Note: the PDK is modified. The flow below ran on IHP SG13G2 with a modified .lib file, in which the cells' delays, pin capacitances and power were randomly rescaled. The results are therefore not those of the original IHP SG13G2. The other PDK files (.lef, .gds, wire RC) are unchanged.

File: src/rtl/tl_ul_arbiter_2to1.sv
// tl_ul_arbiter_2to1
//   Shares one TileLink-UL master port between two client ports.
//   A channel: round-robin between clients, grant held for multi-beat Put
//   messages, master source = {client index, client source}.
//   D channel: responses steered back by the top source bit.
//   Outstanding messages are counted per client and capped at MAX_OUTST.
// Ports:
//   clock, reset_n          clock, asynchronous active-low reset
//   c0_a_* / c1_a_*         client A channels (ready is an output)
//   c0_d_* / c1_d_*         client D channels (ready is an input)
//   m_a_* / m_d_*           shared master A / D channels
//   proto_err               sticky: D response for a client with nothing outstanding
//   busy                    messages outstanding or A burst in progress
module tl_ul_arbiter_2to1 #(
    parameter int SRC_W     = 3,
    parameter int ADDR_W    = 31,
    parameter int MAX_OUTST = 4
) (
    input  logic              clock,
    input  logic              reset_n,
    // client 0 A
    input  logic              c0_a_valid,
    output logic              c0_a_ready,
    input  logic [2:0]        c0_a_opcode,
    input  logic [2:0]        c0_a_param,
    input  logic [2:0]        c0_a_size,
    input  logic [SRC_W-1:0]  c0_a_source,
    input  logic [ADDR_W-1:0] c0_a_address,
    input  logic [3:0]        c0_a_mask,
    input  logic [31:0]       c0_a_data,
    // client 0 D
    output logic              c0_d_valid,
    input  logic              c0_d_ready,
    output logic [2:0]        c0_d_opcode,
    output logic [2:0]        c0_d_size,
    output logic [1:0]        c0_d_param,
    output logic [SRC_W-1:0]  c0_d_source,
    output logic              c0_d_denied,
    output logic              c0_d_corrupt,
    output logic [31:0]       c0_d_data,
    // client 1 A
    input  logic              c1_a_valid,
    output logic              c1_a_ready,
    input  logic [2:0]        c1_a_opcode,
    input  logic [2:0]        c1_a_param,
    input  logic [2:0]        c1_a_size,
    input  logic [SRC_W-1:0]  c1_a_source,
    input  logic [ADDR_W-1:0] c1_a_address,
    input  logic [3:0]        c1_a_mask,
    input  logic [31:0]       c1_a_data,
    // client 1 D
    output logic              c1_d_valid,
    input  logic              c1_d_ready,
    output logic [2:0]        c1_d_opcode,
    output logic [2:0]        c1_d_size,
    output logic [1:0]        c1_d_param,
    output logic [SRC_W-1:0]  c1_d_source,
    output logic              c1_d_denied,
    output logic              c1_d_corrupt,
    output logic [31:0]       c1_d_data,
    // master A
    output logic              m_a_valid,
    input  logic              m_a_ready,
    output logic [2:0]        m_a_opcode,
    output logic [2:0]        m_a_param,
    output logic [2:0]        m_a_size,
    output logic [SRC_W:0]    m_a_source,
    output logic [ADDR_W-1:0] m_a_address,
    output logic [3:0]        m_a_mask,
    output logic [31:0]       m_a_data,
    // master D
    input  logic              m_d_valid,
    output logic              m_d_ready,
    input  logic [2:0]        m_d_opcode,
    input  logic [2:0]        m_d_size,
    input  logic [1:0]        m_d_param,
    input  logic [SRC_W:0]    m_d_source,
    input  logic              m_d_denied,
    input  logic              m_d_corrupt,
    input  logic [31:0]       m_d_data,
    // status
    output logic              proto_err,
    output logic              busy
);

    localparam logic [2:0] MAX_CNT = 3'(MAX_OUTST);

    typedef enum logic {ST_IDLE, ST_BURST} state_e;

    state_e     state_q, state_d;
    logic       lock_q, lock_d;        // client owning the current burst
    logic       rr_q, rr_d;            // preferred client when both are eligible
    logic [5:0] a_beat_q, a_beat_d;    // A beats still to come in the burst
    logic [5:0] d_beat_q, d_beat_d;    // D beats still to come; 0 = next beat is a first beat
    logic [2:0] outst_q [2];
    logic [2:0] outst_d [2];
    logic       proto_err_q, proto_err_d;
    logic [1:0] cnt_err;

    logic       elig0, elig1, gnt, gnt_act, a_fire, a_last;
    logic       d_tag, d_fire, d_last;
    logic [5:0] a_beats, d_beats;

    // 2^(size-2) beats for sizes above one 32-bit word, else a single beat
    function automatic logic [5:0] beats_of(input logic [2:0] size);
        logic [5:0] r;
        r = 6'd1;
        if (size > 3'd2) begin
            r = 6'd1 << (size - 3'd2);
        end
        return r;
    endfunction

    // ---------------- A channel arbitration ----------------
    always_comb begin
        elig0 = c0_a_valid && (outst_q[0] < MAX_CNT);
        elig1 = c1_a_valid && (outst_q[1] < MAX_CNT);
        if (state_q == ST_BURST) begin
            // grant is pinned to the burst owner, limits are not re-checked
            gnt     = lock_q;
            gnt_act = 1'b1;
        end else begin
            gnt     = (elig0 && elig1) ? rr_q : elig1;
            gnt_act = elig0 || elig1;
        end
    end

    assign m_a_valid   = gnt_act && (gnt ? c1_a_valid : c0_a_valid);
    assign c0_a_ready  = gnt_act && !gnt && m_a_ready;
    assign c1_a_ready  = gnt_act &&  gnt && m_a_ready;
    assign m_a_opcode  = gnt ? c1_a_opcode  : c0_a_opcode;
    assign m_a_param   = gnt ? c1_a_param   : c0_a_param;
    assign m_a_size    = gnt ? c1_a_size    : c0_a_size;
    assign m_a_source  = {gnt, (gnt ? c1_a_source : c0_a_source)};
    assign m_a_address = gnt ? c1_a_address : c0_a_address;
    assign m_a_mask    = gnt ? c1_a_mask    : c0_a_mask;
    assign m_a_data    = gnt ? c1_a_data    : c0_a_data;

    assign a_fire  = m_a_valid && m_a_ready;
    // only PutFullData(0) / PutPartialData(1) carry multiple A beats
    assign a_beats = (m_a_opcode == 3'd0 || m_a_opcode == 3'd1) ? beats_of(m_a_size) : 6'd1;
    assign a_last  = a_fire && ((state_q == ST_BURST) ? (a_beat_q == 6'd1) : (a_beats == 6'd1));

    always_comb begin
        state_d  = state_q;
        lock_d   = lock_q;
        a_beat_d = a_beat_q;
        rr_d     = rr_q;
        if (a_fire) begin
            if (state_q == ST_IDLE) begin
                if (a_beats != 6'd1) begin
                    state_d  = ST_BURST;
                    lock_d   = gnt;
                    a_beat_d = a_beats - 6'd1;
                end
            end else begin
                a_beat_d = a_beat_q - 6'd1;
                if (a_beat_q == 6'd1) begin
                    state_d = ST_IDLE;
                end
            end
        end
        if (a_last) begin
            rr_d = ~gnt;
        end
    end

    // ---------------- D channel routing ----------------
    assign d_tag        = m_d_source[SRC_W];
    assign c0_d_valid   = m_d_valid && !d_tag;
    assign c1_d_valid   = m_d_valid &&  d_tag;
    assign m_d_ready    = d_tag ? c1_d_ready : c0_d_ready;
    assign c0_d_opcode  = m_d_opcode;
    assign c1_d_opcode  = m_d_opcode;
    assign c0_d_size    = m_d_size;
    assign c1_d_size    = m_d_size;
    assign c0_d_param   = m_d_param;
    assign c1_d_param   = m_d_param;
    assign c0_d_source  = m_d_source[SRC_W-1:0];
    assign c1_d_source  = m_d_source[SRC_W-1:0];
    assign c0_d_denied  = m_d_denied;
    assign c1_d_denied  = m_d_denied;
    assign c0_d_corrupt = m_d_corrupt;
    assign c1_d_corrupt = m_d_corrupt;
    assign c0_d_data    = m_d_data;
    assign c1_d_data    = m_d_data;

    assign d_fire  = m_d_valid && m_d_ready;
    // only AccessAckData(1) carries multiple D beats
    assign d_beats = (m_d_opcode == 3'd1) ? beats_of(m_d_size) : 6'd1;
    assign d_last  = d_fire && ((d_beat_q == 6'd0) ? (d_beats == 6'd1) : (d_beat_q == 6'd1));

    always_comb begin
        d_beat_d = d_beat_q;
        if (d_fire) begin
            d_beat_d = (d_beat_q == 6'd0) ? (d_beats - 6'd1) : (d_beat_q - 6'd1);
        end
    end

    // ---------------- per-client outstanding counters ----------------
    generate
        for (genvar gi = 0; gi < 2; gi++) begin : gen_outst
            logic       inc, dec;
            logic [2:0] cnt_d;
            logic       err;
            always_comb begin
                inc   = a_last && (gnt == 1'(gi));
                dec   = d_last && (d_tag == 1'(gi));
                cnt_d = outst_q[gi];
                err   = dec && (outst_q[gi] == 3'd0);
                // a message leaving and one completing in the same cycle cancel out
                if (inc && !dec) begin
                    cnt_d = outst_q[gi] + 3'd1;
                end else if (dec && !inc && (outst_q[gi] != 3'd0)) begin
                    cnt_d = outst_q[gi] - 3'd1;
                end
            end
            assign outst_d[gi] = cnt_d;
            assign cnt_err[gi] = err;
        end
    endgenerate

    assign proto_err_d = proto_err_q || (|cnt_err);

    always_ff @(posedge clock or negedge reset_n) begin
        if (!reset_n) begin
            state_q     <= ST_IDLE;
            lock_q      <= 1'b0;
            rr_q        <= 1'b0;
            a_beat_q    <= 6'd0;
            d_beat_q    <= 6'd0;
            outst_q[0]  <= 3'd0;
            outst_q[1]  <= 3'd0;
            proto_err_q <= 1'b0;
        end else begin
            state_q     <= state_d;
            lock_q      <= lock_d;
            rr_q        <= rr_d;
            a_beat_q    <= a_beat_d;
            d_beat_q    <= d_beat_d;
            outst_q[0]  <= outst_d[0];
            outst_q[1]  <= outst_d[1];
            proto_err_q <= proto_err_d;
        end
    end

    assign proto_err = proto_err_q;
    assign busy      = (outst_q[0] != 3'd0) || (outst_q[1] != 3'd0) || (state_q == ST_BURST);

endmodule
File: config.mk
export PLATFORM = ihp-sg13g2
export DESIGN_NAME = tl_ul_arbiter_2to1
export DESIGN_NICKNAME = d
export VERILOG_FILES = /design/src/rtl/tl_ul_arbiter_2to1.sv
export SDC_FILE = /design/constraint.sdc
export NUM_CORES = 1
export LEC_CHECK = 0
export ABC_CLOCK_PERIOD_IN_PS = 1200
export BUFFER_PORTS_ARGS = -buffer_cell sg13g2_buf_2
export CAP_MARGIN = 20
export CORE_MARGIN = 20
export CORE_UTILIZATION = 25
export CTS_CLUSTER_SIZE = 8
export DETAILED_ROUTE_END_ITERATION = 8
export GPL_TIMING_DRIVEN = 0
export LIB_FILES = /design/modified/sg13g2_stdcell_typ_1p20V_25C.lib
export SYNTH_ARGS = -nofsm -noshare
export SYNTH_HDL_FRONTEND = slang
export SYNTH_SLANG_ARGS = --single-unit
File: constraint.sdc
create_clock -name clock -period 1.2 [get_ports clock]
set_input_delay 0.24 -clock clock [delete_from_list [all_inputs] [get_ports clock]]
set_output_delay 0.24 -clock clock [all_outputs]
set_load 0.03 [all_outputs]
File: ihp-sg13g2_excerpts/config.mk
# Some lines of ihp-sg13g2/config.mk
# The design's config.mk overrides what is set with ?=.
export DONT_USE_CELLS += \
sg13g2_lgcp_1 \
sg13g2_sighold \
sg13g2_slgcp_1 \
sg13g2_dfrbp_2
export MIN_ROUTING_LAYER    ?= Metal2
export MAX_ROUTING_LAYER    ?= Metal5
File: ihp-sg13g2_excerpts/tech.lef
# Some lines of ihp-sg13g2/lef/sg13g2_tech.lef
LAYER Metal1
  TYPE ROUTING ;
  DIRECTION HORIZONTAL ;
  PITCH 0.42 ;
  WIDTH 0.16 ;
END Metal1
LAYER Metal2
  TYPE ROUTING ;
  DIRECTION VERTICAL ;
  PITCH 0.48 ;
  WIDTH 0.20 ;
END Metal2
LAYER Metal3
  TYPE ROUTING ;
  DIRECTION HORIZONTAL ;
  PITCH 0.42 ;
  WIDTH 0.20 ;
END Metal3
LAYER Metal4
  TYPE ROUTING ;
  DIRECTION VERTICAL ;
  PITCH 0.48 ;
  WIDTH 0.20 ;
END Metal4
LAYER Metal5
  TYPE ROUTING ;
  DIRECTION HORIZONTAL ;
  PITCH 0.42 ;
  WIDTH 0.20 ;
END Metal5
# Some lines of ihp-sg13g2/lef/sg13g2_stdcell.lef
SITE CoreSite
  CLASS CORE ;
  SIZE 0.48 BY 3.78 ;
END CoreSite
File: ihp-sg13g2_excerpts/setRC.tcl
# Some lines of ihp-sg13g2/setRC.tcl
# kohm/um and pF/um, for estimates until the routed wires are extracted.
set_layer_rc -layer Metal2 -resistance 2.53519E-03 -capacitance 1.69121E-04
set_layer_rc -layer Metal3 -resistance 1.54329E-03 -capacitance 1.82832E-04
set_layer_rc -layer Metal4 -resistance 6.31424E-04 -capacitance 1.66454E-04
set_layer_rc -layer Metal5 -resistance 6.84051E-04 -capacitance 8.57431E-05
set_wire_rc -signal -resistance 2.07259E-03 -capacitance 1.73072E-04
set_wire_rc -clock -resistance 2.48603E-03 -capacitance 1.44812E-04
File: ihp-sg13g2_excerpts/modified/cells.lib
/* modified .lib (not the original values) */
/* Excerpt of the modified library that the flow read. Cells: for some kinds of gate, the type with
   the most instances after synthesis of run 1. It also covers part of the worst setup path after
   synthesis of run 1. Delay tables are given for some arcs of that path, cut to the rows and
   columns near its slews and loads. Further tables are examples, with their first few index points
   only. Everything else is left out. */
/* /design/modified/sg13g2_stdcell_typ_1p20V_25C.lib (modified) */
library (sg13g2_stdcell_typ_1p20V_25C) {
  delay_model : table_lookup;
  capacitive_load_unit (1,pf);
  leakage_power_unit : "1pW";
  time_unit : "1ns";
  voltage_unit : "1V";
  input_threshold_pct_fall : 50;
  input_threshold_pct_rise : 50;
  nom_voltage : 1.2;
  output_threshold_pct_fall : 50;
  output_threshold_pct_rise : 50;
  slew_lower_threshold_pct_fall : 20;
  slew_lower_threshold_pct_rise : 20;
  slew_upper_threshold_pct_fall : 80;
  slew_upper_threshold_pct_rise : 80;
  power_lut_template (POWER_7x7ds1) {
    variable_1 : input_transition_time;
    variable_2 : total_output_net_capacitance;
  }
  lu_table_template (TIMING_DELAY_7x7ds1) {
    variable_1 : input_net_transition;
    variable_2 : total_output_net_capacitance;
  }
  power_lut_template (passive_POWER_7x1ds1) {
    variable_1 : input_transition_time;
  }
  cell (sg13g2_a21oi_1) {
    area : 9.072;
    cell_leakage_power : 238.112;
    pin (Y) {
      direction : "output";
      function : "!((A1*A2)+B1)";
      max_capacitance : 0.3;
      timing () {
        related_pin : "A1";
        timing_sense : negative_unate;
        timing_type : combinational;
        cell_rise (TIMING_DELAY_7x7ds1) {
          index_1 ("0.0186, 0.0966, 0.174");
          index_2 ("0.001, 0.0234");
          values ( \
            "0.03659, 0.139388", \
            "0.0566653, 0.164706", \
            "0.0676545, 0.185993" \
          );
        }
      }
    }
    pin (A1) {
      direction : "input";
      capacitance : 0.00403865;
    }
    pin (A2) {
      direction : "input";
      capacitance : 0.00408632;
    }
    pin (B1) {
      direction : "input";
      capacitance : 0.00385691;
    }
  }
  cell (sg13g2_and2_1) {
    area : 9.072;
    cell_leakage_power : 167.884;
    pin (X) {
      direction : "output";
      function : "(A*B)";
      max_capacitance : 0.3;
      timing () {
        related_pin : "A";
        timing_sense : positive_unate;
        timing_type : combinational;
        cell_rise (TIMING_DELAY_7x7ds1) {
          index_1 ("0.0186, 0.0966");
          index_2 ("0.001, 0.0234");
          values ( \
            "0.0623196, 0.126977", \
            "0.092578, 0.15815" \
          );
        }
      }
    }
    pin (A) {
      direction : "input";
      capacitance : 0.00289852;
    }
    pin (B) {
      direction : "input";
      capacitance : 0.00289118;
    }
  }
  cell (sg13g2_buf_1) {
    area : 7.2576;
    cell_leakage_power : 146.722;
    pin (X) {
      direction : "output";
      function : "A";
      max_capacitance : 0.3;
      internal_power () {
        related_pin : "A";
        rise_power (POWER_7x7ds1) {
          index_1 ("0.0186, 0.0966, 0.174");
          index_2 ("0.001, 0.0234");
          values ( \
            "0.00680016, 0.00728806", \
            "0.00647723, 0.00687714", \
            "0.00652244, 0.00681581" \
          );
        }
      }
    }
    pin (A) {
      direction : "input";
      capacitance : 0.00255763;
    }
  }
  cell (sg13g2_buf_2) {
    area : 9.072;
    pin (X) {
      direction : "output";
      function : "A";
      max_capacitance : 0.6;
      timing () {
        related_pin : "A";
        timing_sense : positive_unate;
        timing_type : combinational;
        cell_fall (TIMING_DELAY_7x7ds1) {
          index_1 ("0.0186, 0.0966, 0.174");
          index_2 ("0.001, 0.0468, 0.078");
          values ( \
            "0.0689839, 0.138502, 0.178208", \
            "0.109981, 0.180968, 0.22077", \
            "0.136936, 0.210075, 0.25005" \
          );
        }
      }
    }
    pin (A) {
      direction : "input";
      capacitance : 0.00295976;
    }
  }
  cell (sg13g2_dfrbpq_1) {
    area : 48.9888;
    cell_leakage_power : 1005.72;
    pin (Q) {
      direction : "output";
      function : "IQ";
      max_capacitance : 0.3;
      timing () {
        related_pin : "CLK";
        timing_sense : non_unate;
        timing_type : rising_edge;
        cell_rise (TIMING_DELAY_7x7ds1) {
          index_1 ("0.0186, 0.0966, 0.174");
          index_2 ("0.001, 0.0234, 0.039");
          values ( \
            "0.132865, 0.188323, 0.225141", \
            "0.164801, 0.220747, 0.257664", \
            "0.186619, 0.242462, 0.27937" \
          );
        }
      }
    }
    pin (CLK) {
      direction : "input";
      capacitance : 0.00290816;
      internal_power () {
        rise_power (passive_POWER_7x1ds1) {
          index_1 ("0.0186, 0.0966, 0.174");
          values ( \
            "0.0115991, 0.0111935, 0.0112212" \
          );
        }
      }
    }
    pin (D) {
      direction : "input";
      capacitance : 0.0014906;
    }
    pin (RESET_B) {
      direction : "input";
      capacitance : 0.00534099;
    }
    ff (IQ,IQN) {
      clear : "RESET_B'";
      clocked_on : "CLK";
      next_state : "D";
    }
  }
  cell (sg13g2_inv_1) {
    area : 5.4432;
    cell_leakage_power : 87.5744;
    pin (Y) {
      direction : "output";
      function : "!(A)";
      max_capacitance : 0.3;
    }
    pin (A) {
      direction : "input";
      capacitance : 0.00312552;
    }
  }
  cell (sg13g2_inv_2) {
    area : 7.2576;
    pin (Y) {
      direction : "output";
      function : "!(A)";
      max_capacitance : 0.6;
      timing () {
        related_pin : "A";
        timing_sense : negative_unate;
        timing_type : combinational;
        cell_fall (TIMING_DELAY_7x7ds1) {
          index_1 ("0.0966, 0.174, 0.3294");
          index_2 ("0.001, 0.0468, 0.078");
          values ( \
            "0.0242949, 0.0832468, 0.110078", \
            "0.0305032, 0.107345, 0.138885", \
            "0.0382923, 0.143332, 0.183899" \
          );
        }
      }
    }
    pin (A) {
      direction : "input";
      capacitance : 0.00618562;
    }
  }
  cell (sg13g2_mux2_1) {
    area : 18.144;
    cell_leakage_power : 258.656;
    pin (X) {
      direction : "output";
      function : "(!S*A0)+(S*A1)";
      max_capacitance : 0.3;
      timing () {
        related_pin : "A0";
        timing_sense : positive_unate;
        timing_type : combinational;
        cell_rise (TIMING_DELAY_7x7ds1) {
          index_1 ("0.0186, 0.0966, 0.174");
          index_2 ("0.001, 0.0234, 0.039");
          values ( \
            "0.0567666, 0.107509, 0.139404", \
            "0.0822841, 0.133266, 0.16523", \
            "0.0996486, 0.151272, 0.183339" \
          );
        }
      }
      internal_power () {
        related_pin : "S";
        rise_power (POWER_7x7ds1) {
          index_1 ("0.0186, 0.0966");
          index_2 ("0.001, 0.0234, 0.039");
          values ( \
            "0.014069, 0.0146589, 0.0147015", \
            "0.0139274, 0.0144874, 0.014578" \
          );
        }
      }
    }
    pin (A0) {
      direction : "input";
      capacitance : 0.00316983;
    }
    pin (A1) {
      direction : "input";
      capacitance : 0.00328846;
    }
    pin (S) {
      direction : "input";
      capacitance : 0.00575735;
    }
  }
  cell (sg13g2_nand2_1) {
    area : 7.2576;
    cell_leakage_power : 161.679;
    pin (Y) {
      direction : "output";
      function : "!(A*B)";
      max_capacitance : 0.3;
    }
    pin (A) {
      direction : "input";
      capacitance : 0.00308795;
    }
    pin (B) {
      direction : "input";
      capacitance : 0.00318659;
    }
  }
  cell (sg13g2_nand2b_2) {
    area : 14.5152;
    pin (Y) {
      direction : "output";
      function : "!(!A_N*B)";
      max_capacitance : 0.6;
      timing () {
        related_pin : "B";
        timing_sense : negative_unate;
        timing_type : combinational;
        cell_fall (TIMING_DELAY_7x7ds1) {
          index_1 ("0.0186, 0.0966, 0.174");
          index_2 ("0.001, 0.0468");
          values ( \
            "0.0252968, 0.118768", \
            "0.0446645, 0.156746", \
            "0.0554239, 0.189755" \
          );
        }
      }
    }
    pin (A_N) {
      direction : "input";
      capacitance : 0.00235366;
    }
    pin (B) {
      direction : "input";
      capacitance : 0.00600876;
    }
  }
  cell (sg13g2_nor2_1) {
    area : 7.2576;
    cell_leakage_power : 134.336;
    pin (Y) {
      direction : "output";
      function : "!(A+B)";
      max_capacitance : 0.3;
      timing () {
        related_pin : "A";
        timing_sense : negative_unate;
        timing_type : combinational;
        cell_rise (TIMING_DELAY_7x7ds1) {
          index_1 ("0.0186, 0.0966, 0.174, 0.3294");
          index_2 ("0.0234, 0.039, 0.0648");
          values ( \
            "0.141792, 0.215411, 0.336921", \
            "0.167313, 0.241179, 0.363181", \
            "0.189581, 0.264389, 0.386471", \
            "0.22875, 0.308821, 0.433674" \
          );
        }
      }
    }
    pin (A) {
      direction : "input";
      capacitance : 0.00392248;
    }
    pin (B) {
      direction : "input";
      capacitance : 0.00376559;
    }
  }
  cell (sg13g2_o21ai_1) {
    area : 9.072;
    cell_leakage_power : 126.64;
    pin (Y) {
      direction : "output";
      function : "!((A1+A2)*B1)";
      max_capacitance : 0.3;
      timing () {
        related_pin : "A1";
        timing_sense : negative_unate;
        timing_type : combinational;
        cell_rise (TIMING_DELAY_7x7ds1) {
          index_1 ("0.0186, 0.0966");
          index_2 ("0.001, 0.0234, 0.039");
          values ( \
            "0.0454522, 0.152066, 0.225069", \
            "0.0648368, 0.174102, 0.247297" \
          );
        }
      }
    }
    pin (A1) {
      direction : "input";
      capacitance : 0.00421444;
    }
    pin (A2) {
      direction : "input";
      capacitance : 0.00417575;
    }
    pin (B1) {
      direction : "input";
      capacitance : 0.00401204;
    }
  }
  cell (sg13g2_or2_1) {
    area : 9.072;
    cell_leakage_power : 117.193;
    pin (X) {
      direction : "output";
      function : "(A+B)";
      max_capacitance : 0.3;
      timing () {
        related_pin : "A";
        timing_sense : positive_unate;
        timing_type : combinational;
        cell_rise (TIMING_DELAY_7x7ds1) {
          index_1 ("0.0186, 0.0966");
          index_2 ("0.001, 0.0234, 0.039");
          values ( \
            "0.0411477, 0.0893089, 0.121015", \
            "0.0682772, 0.11682, 0.148565" \
          );
        }
      }
    }
    pin (A) {
      direction : "input";
      capacitance : 0.00301187;
    }
    pin (B) {
      direction : "input";
      capacitance : 0.00280249;
    }
  }
}
# results with the modified .lib
# After elaboration in Yosys (flattened, before gate mapping)
# Cells that the tools add are included.
dict set report word_totals {
  ff_bits 22
  input_bits 212
  out_inout_bits 178
  elab_cells 111
}
dict set report op_classes {
  n_addsub 10
  n_lt_le_gt_ge 4
  n_eq_ne 7
  n_shift 2
  mux 28
  n_bitwise 3
  n_reduce_logical 49
}
# op count
set op_table {}
lappend op_table {{6-bit two-way mux} 7}
lappend op_table {{32-bit two-way mux} 1}
lappend op_table {{31-bit two-way mux} 1}
lappend op_table {{1-bit logical AND} 26}
lappend op_table {{6-bit by 1-bit == test with 1-bit output (second input constant)} 4}
lappend op_table {{3-bit two-way mux} 8}
lappend op_table {{6-bit by 1-bit subtractor with 6-bit output (second input constant)} 4}
lappend op_table {{1-bit by 3-bit left shift with 6-bit output (first input constant)} 2}
lappend op_table {{1-bit two-way mux} 10}
lappend op_table {{3-bit logical NOT} 3}
lappend op_table {{3-bit by 1-bit adder with 3-bit output (second input constant)} 2}
lappend op_table {{3-bit by 1-bit == test with 1-bit output (second input constant)} 2}
lappend op_table {{3-bit by 2-bit > comparator with 1-bit output (second input constant)} 2}
lappend op_table {{1-bit logical NOT} 6}
lappend op_table {{6-bit logical NOT} 1}
lappend op_table {{3-bit < comparator (second input constant)} 2}
lappend op_table {{6-bit by 1-bit != test with 1-bit output (second input constant)} 1}
lappend op_table {{2-bit nonzero test} 3}
lappend op_table {{3-bit nonzero test} 2}
lappend op_table {{3-bit by 1-bit subtractor with 3-bit output (second input constant)} 2}
lappend op_table {{3-bit by 2-bit subtractor with 3-bit output (second input constant)} 2}
lappend op_table {{1-bit logical OR} 5}
lappend op_table {{4-bit two-way mux} 1}
lappend op_table {{1-bit inverter} 3}
lappend op_table {{other kinds (3)} 3}

# Longest topological paths before layout
# Gate-level depths: netlist of run 1.
dict set report logic_depth {
  ltp_word 19
  ltp_mapped 10
  depth_no_buf 8
}

# Least setup slack after synthesis of run 1
# No wires, ideal clock.
dict set report synth_path {
  path_kind {input to output}
  from {in c0_a_valid}
  to {out c0_a_ready}
  t_arrival_ns 1.124
  t_required_ns 0.960
  setup_slack_ns -0.164
  stages 7
  path_buffers 2
  path_cell_list {nor2b_1 > nand2b_2 > a21oi_1 > inv_2 > buf_2 > buf_2 > nor2_1}
}
dict set report synth_via {
  elab_chain_len 7
  elab_cells_between_ends 9
  cone_classes {3 x mux; 6 x reduce/logical}
}
# item line_no
set synth_rtl {}
lappend synth_rtl {{start, declared} 22} ;# input logic c0_a_valid,
lappend synth_rtl {{1-bit logical AND} 116} ;# elig0 = c0_a_valid && (outst_q[0] < MAX_CNT);
lappend synth_rtl {{1-bit logical AND} 123} ;# gnt = (elig0 && elig1) ? rr_q : elig1;
lappend synth_rtl {{1-bit two-way mux} 123}
lappend synth_rtl {{1-bit two-way mux} 118} ;# if (state_q == ST_BURST) begin
lappend synth_rtl {{named net gnt} 100} ;# logic elig0, elig1, gnt, gnt_act, a_fire, a_last;
lappend synth_rtl {{1-bit logical NOT} 129} ;# assign c0_a_ready = gnt_act && !gnt && m_a_ready;
lappend synth_rtl {{1-bit logical AND (2 in series)} 129}
lappend synth_rtl {{end, declared} 23} ;# output logic c0_a_ready,
# The timed path passes the listed nets, and every way through them passes these cells.

# Worst setup path after layout of run 1
dict set report layout_path {
  from {reg state_q}
  to {out m_a_data[19]}
}
dict set report layout_via {
  elab_chain_len 2
}
# item line_no
set layout_rtl {}
lappend layout_rtl {{start, declared} 90} ;# state_e state_q, state_d;
lappend layout_rtl {{start signal, assigned} 236} ;# state_q <= state_d;
lappend layout_rtl {{1-bit two-way mux} 118}
lappend layout_rtl {{32-bit two-way mux} 137} ;# assign m_a_data = gnt ? c1_a_data : c0_a_data;
lappend layout_rtl {{end, declared} 70} ;# output logic [31:0] m_a_data,
# No other way between the ends.

# The excerpt's cells in the synthesized netlist of run 1
# cell_type count area_um2
set synth_cells_by_type {}
lappend synth_cells_by_type {buf_1 92 667.7}
lappend synth_cells_by_type {mux2_1 85 1542.2}
lappend synth_cells_by_type {dfrbpq_1 22 1077.8}
lappend synth_cells_by_type {o21ai_1 18 163.3}
lappend synth_cells_by_type {nor2_1 18 130.6}
lappend synth_cells_by_type {a21oi_1 17 154.2}
lappend synth_cells_by_type {nand2_1 15 108.9}
lappend synth_cells_by_type {buf_2 10 90.7}
lappend synth_cells_by_type {inv_1 10 54.4}
lappend synth_cells_by_type {and2_1 8 72.6}
lappend synth_cells_by_type {or2_1 5 45.4}
lappend synth_cells_by_type {nand2b_2 1 14.5}
lappend synth_cells_by_type {inv_2 1 7.3}
lappend synth_cells_by_type {{other types (22)} 87 941.5}
lappend synth_cells_by_type {total 389 5071.1}

# Cell delays on the worst setup path before layout of run 1
# No wires, ideal clock.
dict set report synth_launch {
  path_kind {input to output}
  input_arrival_ns 0.2400
}
# cell_type arc edges input_slew_ns load_cap_pF cell_delay_ns t_out_ns
set synth_arcs {}
lappend synth_arcs {nor2b_1 {B_N to Y} {rise to rise} 0.0000 0.0092 0.0920 0.3320}
lappend synth_arcs {nand2b_2 {B to Y} {rise to fall} 0.0832 0.0257 0.1000 0.4320}
lappend synth_arcs {a21oi_1 {A1 to Y} {fall to rise} 0.0876 0.0178 0.1349 0.5669}
lappend synth_arcs {inv_2 {A to Y} {rise to fall} 0.1356 0.0224 0.0592 0.6261}
lappend synth_arcs {buf_2 {A to X} {fall to fall} 0.0426 0.0326 0.1299 0.7560}
lappend synth_arcs {buf_2 {A to X} {fall to fall} 0.0699 0.0492 0.1696 0.9256}
lappend synth_arcs {nor2_1 {A to Y} {fall to rise} 0.0971 0.0300 0.1987 1.1243}
dict set report synth_path_end {
  t_arrival_ns 1.1243
  t_required_ns 0.9600
  setup_slack_ns -0.1643
}

# results with the modified .lib
==> results of run 1 <==
==> timing repair <==
item / CTS / global route
endpoints found under the setup margin: 95 / 96
gates resized for setup: 225 / 23
pin swaps: 4 / 3
setup buffers: 16 / 18
==> worst max-delay path, cell delays in order, from the launching register on <==
cell      delay (ps)
dfrbpq_2         170
nor2_2            50
and2_2           120
a21oi_2           70
inv_4             30
buf_16            80
buf_16            90
buf_8            100
buf_16            90
mux2_2           140
buf_8            100
==> area by class of cell <==
cell class,count,area share
clock buffers,5,0.01084
repair buffers,401,0.4877
multi-input cells,251,0.3054
flip-flops and latches,22,0.09952
plain buffers,101,0.08951
inverters,11,0.006001
clock inverters,2,0.001000
==> state kept, by name, indices dropped and copies added (netlist names) <==
| name | count |
|---|---|
| rr_q | 1 |
| outst_q | 6 |
| state_q | 1 |
| d_beat_q | 6 |
| a_beat_q | 6 |
| proto_err | 1 |
| lock_q | 1 |
==> report_power, final <==
| group | switching, mW | internal [mW] | total [mW] |
|---|---|---|---|
| Sequential | 0.165 | 1.36 | 1.52 |
| Combinational | 3.10 | 5.49 | 8.59 |
| Clock | 0.219 | 0.375 | 0.594 |
| Total | 3.49 | 7.22 | 10.7 |
==> worst max path at each step <==
stage / slack, ps / cells after the start / to
floorplan: 0.1 / 8 / outst_q[4]
global placement: -380 / 9 / m_a_address[25]
detailed placement: -1010 / 11 / m_a_address[25]
CTS: -250 / 10 / m_a_address[22]
global route: -310 / 10 / m_a_address[22]
finish: -250 / 10 / m_a_data[19]
==> cells in the mapped netlist (8+ instances only) <==
master and instances:
buf_1 92, mux2_1 85, dfrbpq_1 22, nor2_1 18, o21ai_1 18, a21oi_1 17
nand2_1 15, nor3_1 14, nor2b_1 13, buf_2 10, inv_1 10, nand2b_1 10
and2_1 8
==> kinds of logic (layout without fill, tap and decap cells) <==
kind of cell / Yosys count / count (layout) / synth area share
buffers and inverters: 116 / 520 / 0.1721
multiplexers: 85 / 85 / 0.3041
AO/OA/AOI/OAI: 48 / 48 / 0.09442
flip-flops: 22 / 22 / 0.2125
AND/OR/NAND/NOR: 118 / 118 / 0.2168
==> layer usage <==
metal / wire (µm) / part of all wire / global-route usage / vias to the layer above
Metal1: - / - / - / 2083
Metal2: 15690 / 0.52 / 0.2816 / 2091
Metal4: 1404 / 0.047 / 0.009834 / 12
Metal5: 213 / 0.0071 / 0.002833 / -
Metal3: 12690 / 0.42 / 0.1720 / 134
==> through the flow <==
step | area [µm²] | setup slack, ps | cells
4_1_cts | 10650 | -249.3 | 779
5_1_grt | 10880 | -305.6 | 793
6_report | 10880 | -250.3 | 793
2_1_floorplan | 5363 | 0.09903 | 389
3_3_place_gp | 8539 | -383.8 | 739
3_5_place_dp | 8669 | -1005 | 757
==> metrics, run 1 <==
Die ar. 33280 µm²; clock buffer depth 2; syn_nets 601; Vias/cell 5.448; max-cap viol count 0; largest cells by area after synthesis mux2_1 (30%), dfrbpq_1 (21%), buf_1 (13%); CTS tree built; Pleak 957.6 nW; Max Freq 689.5 MHz; status complete, but fails checks; Core Area 19330 µm²; Synth Instances 389; ratio of cells with drive above 1 in the final layout 0.6230; crit path from state_q; failing checks setup timing; CTS Hold Buffers Added 0; most frequent cells in the layout buf_2 (275), buf_1 (115), buf_8 (97); Rel. slew slack 0.8889; total power 10.71 mW; Top FF cell, synth dfrbpq_1; Post-DRT Antenna Nets 0; Tap Cells 0; antenna violations before repair 0; largest net degree at the start of global routing 9; DRC Markers 0; Worst Hold Launch d_beat_q[5]; Yosys top cell area share 0.3041; H-Tree Depth 2; Pins Over Slew Limit 0; post-route setup TNS -18580 ps; synthesized cell area 5071 µm²; global route total overflow 0; area delta synth->final 114.6%; PortBufs 350; final core utilization 0.5630; reg2reg end outst_q[3]; CP endpoint kind primary output; Setup CP Type register to primary output; Yosys cell types 35; endpoints failing setup 93; I/O pin count 390; #FFs+latches synth 22; pwr dens 984.2 nW/µm²; Clk Latency, worst-skew pair 170 ps; Antenna Cells 0; min cycle time layout 1450 ps; area of the multi-input gates 3324 µm²; total track usage 0.1132; leading area contributor after synthesis mux2_1; clk root buf buf_8; syn avg cell area 13.04 µm²; CP Launch Type register; Clock Sinks 22; register area share after synthesis 0.2125; VDD IR max 17.01 mV; Reg2Reg Depth 10; r2r setup slk -200 ps; Hold Crit Depth 2; Fill cells 1033; CTS Buf Count 5; number of global-route vias before repair 4281; Worst Hold Class register to register; Post-Route WL 30000 µm; first-pass GRT wire length 39600 µm; Worst-Margin Slew 278.5 ps; number of detailed-route iterations in the first pass 4; via count 4320; clock transition at the registers of the reported paths 30 ps; Register Area 1083 µm²; DR WL/cell 37.83 µm; Layout Skew 2.214 ps; chip width 182.4 µm; nets 1005; post-detailed-placement half-perimeter wirelength 24810 µm; commonest non-fill, non-tap cell in the layout buf_2; starting density of the core 0.2623; Detailed Route Iter0 Violations 211; row cnt 36; Final Cycle Share 1.209; final worst slack -250.3 ps; worst-path fanout max 8; YS warnings 1; die height 182.4 µm; Hold Path Sink d_beat_q[5]; Fin. Hold Viols 0; Hold Slack 248.8 ps; WP data required 960 ps; pins over their fanout limit 0; Worst EP arrival 1210 ps; GP Congestion 0.6974; R2R Path Start state_q; RSZ-0062 raised after global routing yes
(Power assumes the default switching activity.)
==> inputs of run 2 (changes only) <==
Settings changed: GPL_TIMING_DRIVEN 0 to default.
# results with the modified .lib
==> metrics, run 2 (synthesis results as in run 1) <==
ratio of cells with drive above 1 in the final layout 0.6148; Worst EP arrival 1450 ps; WP data required 1270 ps; r2r setup slk -180 ps; global route total overflow 0; Pleak 1046 nW; nets 900; Detailed Route Iter0 Violations 201; Rel. slew slack 0.9014; Setup CP Type register to register; largest net degree at the start of global routing 9; post-route setup TNS -13940 ps; die height 182.4 µm; Tap Cells 0; final worst slack -179.0 ps; CTS Buf Count 5; Worst Hold Class register to register; Antenna Cells 0; CP Launch Type register; Fin. Hold Viols 0; number of detailed-route iterations in the first pass 4; area of the multi-input gates 3319 µm²; clock transition at the registers of the reported paths 30 ps; Worst-Margin Slew 247.2 ps; Clock Sinks 22; Fill cells 1079; total track usage 0.09661; CTS tree built; CTS Hold Buffers Added 0; worst-path fanout max 7; area delta synth->final 91.41%; Post-Route WL 25230 µm; Pins Over Slew Limit 0; dpl cells 654; chip width 182.4 µm; max-cap viol count 0; starting density of the core 0.2623; failing checks setup timing; Vias/cell 5.629; endpoints failing setup 96; Die ar. 33280 µm²; pwr dens 1039 nW/µm²; Clk Latency, worst-skew pair 170 ps; CP endpoint kind register; PortBufs 272; I/O pin count 390; Core Area 19330 µm²; Max Freq 725.1 MHz; commonest non-fill, non-tap cell in the layout buf_2; first-pass GRT wire length 34570 µm; antenna violations before repair 0; VDD IR max 6.962 mV; row cnt 36; H-Tree Depth 2; via count 3873; DRC Markers 0; number of global-route vias before repair 3964; pins over their fanout limit 0; most frequent cells in the layout buf_2 (214), buf_8 (99), mux2_2 (77); Final Cycle Share 1.149; Finished Layout Cells 688; status complete, but fails checks; Reg2Reg Depth 11; top flop regs a_beat_q: 6 flops, d_beat_q: 6 flops, outst_q: 6 flops; Hold Crit Depth 1; Layout Skew 0.9984 ps; Post-DRT Antenna Nets 0; DR WL/cell 36.67 µm; post-detailed-placement half-perimeter wirelength 21040 µm; min cycle time layout 1379 ps; Register Area 1080 µm²; clock buffer depth 2; RSZ-0062 raised after global routing yes; clk root buf buf_8; GP Congestion 0.6339
-- run 2: changes by cell type in the layout (fill, tap and decap cells not counted), sizes merged --
cell | previous run | this run
buf | 507 | 402
-- run 2: timing repair --
| action | 4_1_cts | 5_1_grt |
|---|---|---|
| pin swaps | 4 | 6 |
| resized for setup | 196 | 18 |
| setup endpoints to repair | 97 | 98 |
| setup buffers | 18 | 10 |
-- run 2: layout make-up --
| type | count | area share |
|---|---|---|
| Inverter | 11 | 0.006729 |
| Timing Repair Buffer | 397 | 0.5269 |
| Multi-Input combinational cell | 251 | 0.3419 |
| Clock buffer | 5 | 0.01215 |
| Sequential cell | 22 | 0.1112 |
| Clock inverter | 2 | 0.001121 |
-- run 2: worst paths after layout --
kind | from | end
worst min register to register | proto_err | proto_err
min in group asynchronous | reset_n | d_beat_q[5]
max in group asynchronous | reset_n | a_beat_q[2]
worst max-delay path | state_q | a_beat_q[2]
worst max register to register | state_q | a_beat_q[2]
worst min-delay path | proto_err | proto_err
-- run 2: power by group --
group          total (mW)  internal [mW]  switching (mW)
Sequential           1.50           1.36           0.139
Clock               0.575          0.375           0.200
Combinational        8.01           5.14            2.87
Total                10.1           6.88            3.21
-- run 2: critical path, cell delays in order (launching register included) --
cell and delay (ps):
dfrbpq_2 170, nor2_2 50, and2_2 140, buf_8 100, a21o_2 90, nand3_1 110
buf_2 150, buf_8 100, nand2_2 70, buf_2 110, mux2_1 110, a21o_1 80
-- run 2: layer usage --
metal / global-route usage / vias up / wire length [µm]
Metal1: - / 1877 / -
Metal2: 0.2429 / 1852 / 13570
Metal3: 0.1409 / 136 / 10330
Metal4: 0.01239 / 8 / 1086
Metal5: 0.003358 / - / 239
-- run 2: metrics by stage --
stage          utilization  total power [mW]  setup WS [ps]  cell area [µm²]  hold WS, ps
2_1_floorplan            -             5.583        0.09903             5363        227.8
3_3_place_gp        0.4017             6.938         -238.5             7767        243.5
3_5_place_dp        0.4017             7.023         -289.5             7767        248.5
4_1_cts             0.4935             9.842         -169.1             9542        258.1
5_1_grt             0.5021             10.42         -250.0             9707        262.1
6_report            0.5021             10.09         -179.0             9707        255.0
==> inputs of run 3 (changes only) <==
Settings changed: ABC_AREA from default to 1, CORE_MARGIN 20 to 25.
# results with the modified .lib
==> metrics, run 3 <==
clock transition at the registers of the reported paths 50 ps; syn avg cell area 12.37 µm²; pins over their fanout limit 0; ratio of cells with drive above 1 in the final layout 0.5346; register area share after synthesis 0.2269; Clock Sinks 22; DR WL/cell 33.48 µm; Worst Hold Class register to register; Final Cycle Share 1.272; starting density of the core 0.2543; final core utilization 0.4580; Clk Latency, worst-skew pair 220 ps; clock buffer depth 2; Fin. Hold Viols 0; Yosys top cell area share 0.2941; Rel. slew slack 0.8968; DRC Markers 0; largest cells by area after synthesis mux2_1 (29%), dfrbpq_1 (23%), buf_1 (14%); Fill cells 1091; most frequent cells after synthesis buf_1 (94), mux2_1 (77), inv_1 (37); endpoints failing setup 98; CTS tree built; most numerous cell in the Yosys netlist buf_1; WP data required 960 ps; I/O pin count 390; chip width 187.8 µm; Vias/cell 5.359; clk root buf buf_4; via count 3489; top flop regs a_beat_q: 6 flops, d_beat_q: 6 flops, outst_q: 6 flops; min cycle time layout 1527 ps; nets 863; PortBufs 272; Post-Route WL 21800 µm; Core Area 18680 µm²; Pleak 1059 nW; Pins Over Slew Limit 0; die height 187.8 µm; row cnt 36; Worst-Margin Slew 258.7 ps; failing checks setup timing; total track usage 0.07926; most frequent cells in the layout buf_2 (200), mux2_1 (76), buf_4 (74); CP most frequent cell buf_16; Yosys cell types 30; pwr dens 1288 nW/µm²; Worst EP arrival 1290 ps; CP peak stage delay 180 ps; CP endpoint kind primary output; synthesized cell area 4750 µm²; status complete, but fails checks; Setup CP Type register to primary output; Max Freq 654.9 MHz; Layout Skew 2.890 ps; VDD IR max 12.23 mV; Synth Instances 384; global route total overflow 0; crit path max-delay cell type dfrbpq_2; commonest non-fill, non-tap cell in the layout buf_2; GP Congestion 0.6578; Post-DRT Antenna Nets 0; Finished Layout Cells 651; syn_nets 596; CTS Buf Count 5; Die ar. 35280 µm²; number of global-route vias before repair 3624; Tap Cells 0; Top FF cell, synth dfrbpq_1; largest net degree at the start of global routing 9; CP Launch Type register; area of the multi-input gates 2780 µm²; Antenna Cells 0; worst-path fanout max 8; number of detailed-route iterations in the first pass 4; leading area contributor after synthesis mux2_1; #FFs+latches synth 22; Critical Path, Cell by Cell inv_2 -> nand3_1 -> o21ai_1 -> buf_8 -> buf_16 -> buf_16 -> buf_16 -> mux2_1 -> buf_4; final worst slack -326.9 ps; antenna violations before repair 0; H-Tree Depth 2; Detailed Route Iter0 Violations 165; dpl cells 625; YS warnings 1; first-pass GRT wire length 30840 µm; area delta synth->final 80.14%; RSZ-0062 raised after global routing yes; max-cap viol count 0; post-detailed-placement half-perimeter wirelength 18880 µm; Register Area 1083 µm²; Hold Slack 243.1 ps
run 3: cell count changes after synthesis, moves of 6 or more:
cell / before / now
inv_1: 10 / 37
nor4_1: 7 / 1
nand2_1: 15 / 33
and2_1: 8 / 1
nand3_1: 7 / 18
nor3_1: 14 / 8
nor2b_1: 13 / 1
mux2_1: 85 / 77
nand2b_1: 10 / 2
o21ai_1: 18 / 28
run 3: stage by stage:
stage / power, mW / setup TNS [ps] / setup WS (ps) / cell area [µm²]
3_3_place_gp: 8.394 / -16860 / -336.6 / 7241
4_1_cts: 10.65 / -23430 / -294.4 / 8390
5_1_grt: 11.50 / -33610 / -407.2 / 8557
2_1_floorplan: 6.286 / -14360 / -228.8 / 4863
6_report: 11.03 / -25440 / -326.9 / 8557
3_5_place_dp: 8.485 / -21540 / -493.5 / 7249
run 3: routing by layer:
metal / global-route usage / wire [µm] / vias up
Metal5: 0 / 0 / -
Metal4: 0.007683 / 991 / 0
Metal3: 0.1245 / 9656 / 117
Metal2: 0.1932 / 11150 / 1628
Metal1: - / - / 1744
run 3: cells by family after synthesis:
| kind of cell | share of synthesized area |
|---|---|
| flip-flops | 0.2269 |
| multiplexers | 0.2941 |
| XOR/XNOR | 0.009167 |
| buffers and inverters | 0.2082 |
| AO/OA/AOI/OAI | 0.09587 |
| AND/OR/NAND/NOR | 0.1658 |
run 3: worst max-delay path, delay by kind of cell (launching register included):
family	cells	cell delay, ps
AND/OR/NAND/NOR	1	70
AO/OA/AOI/OAI	1	140
buffers and inverters	6	550
flip-flops	1	180
multiplexers	1	120
run 3: worst paths after layout:
path	to	start	cells after the start	slack, ps
min in group asynchronous	outst_q[4]	reset_n	2	450
worst max-delay path	m_a_address[4]	state_q	9	-330
worst max register to register	a_beat_q[2]	state_q	14	-300
worst min-delay path	d_beat_q[1]	d_beat_q[1]	2	240
max in group asynchronous	a_beat_q[5]	reset_n	2	700
worst min register to register	d_beat_q[1]	d_beat_q[1]	2	240
run 3: cell type report:
type	instances	share of cell area
multi-input cells	221	0.3249
flip-flops and latches	22	0.1266
clock inverters	2	0.001272
inverters	40	0.02863
clock buffers	5	0.008482
repair buffers	361	0.5102
run 3: timing repair:
item                                    4_1_cts  5_1_grt
gates cloned                                  0        0
setup buffers                                22        2
hold buffers                                  0        0
endpoints found under the setup margin       98       99
pin swaps                                    18        7
resized for setup                           143       23
run 3: power breakdown:
group          total (mW)  internal [mW]  switching [mW]
combinational        8.99           5.43            3.57
sequential           1.67           1.52           0.153
clock               0.360          0.192           0.167
total                11.0           7.14            3.89
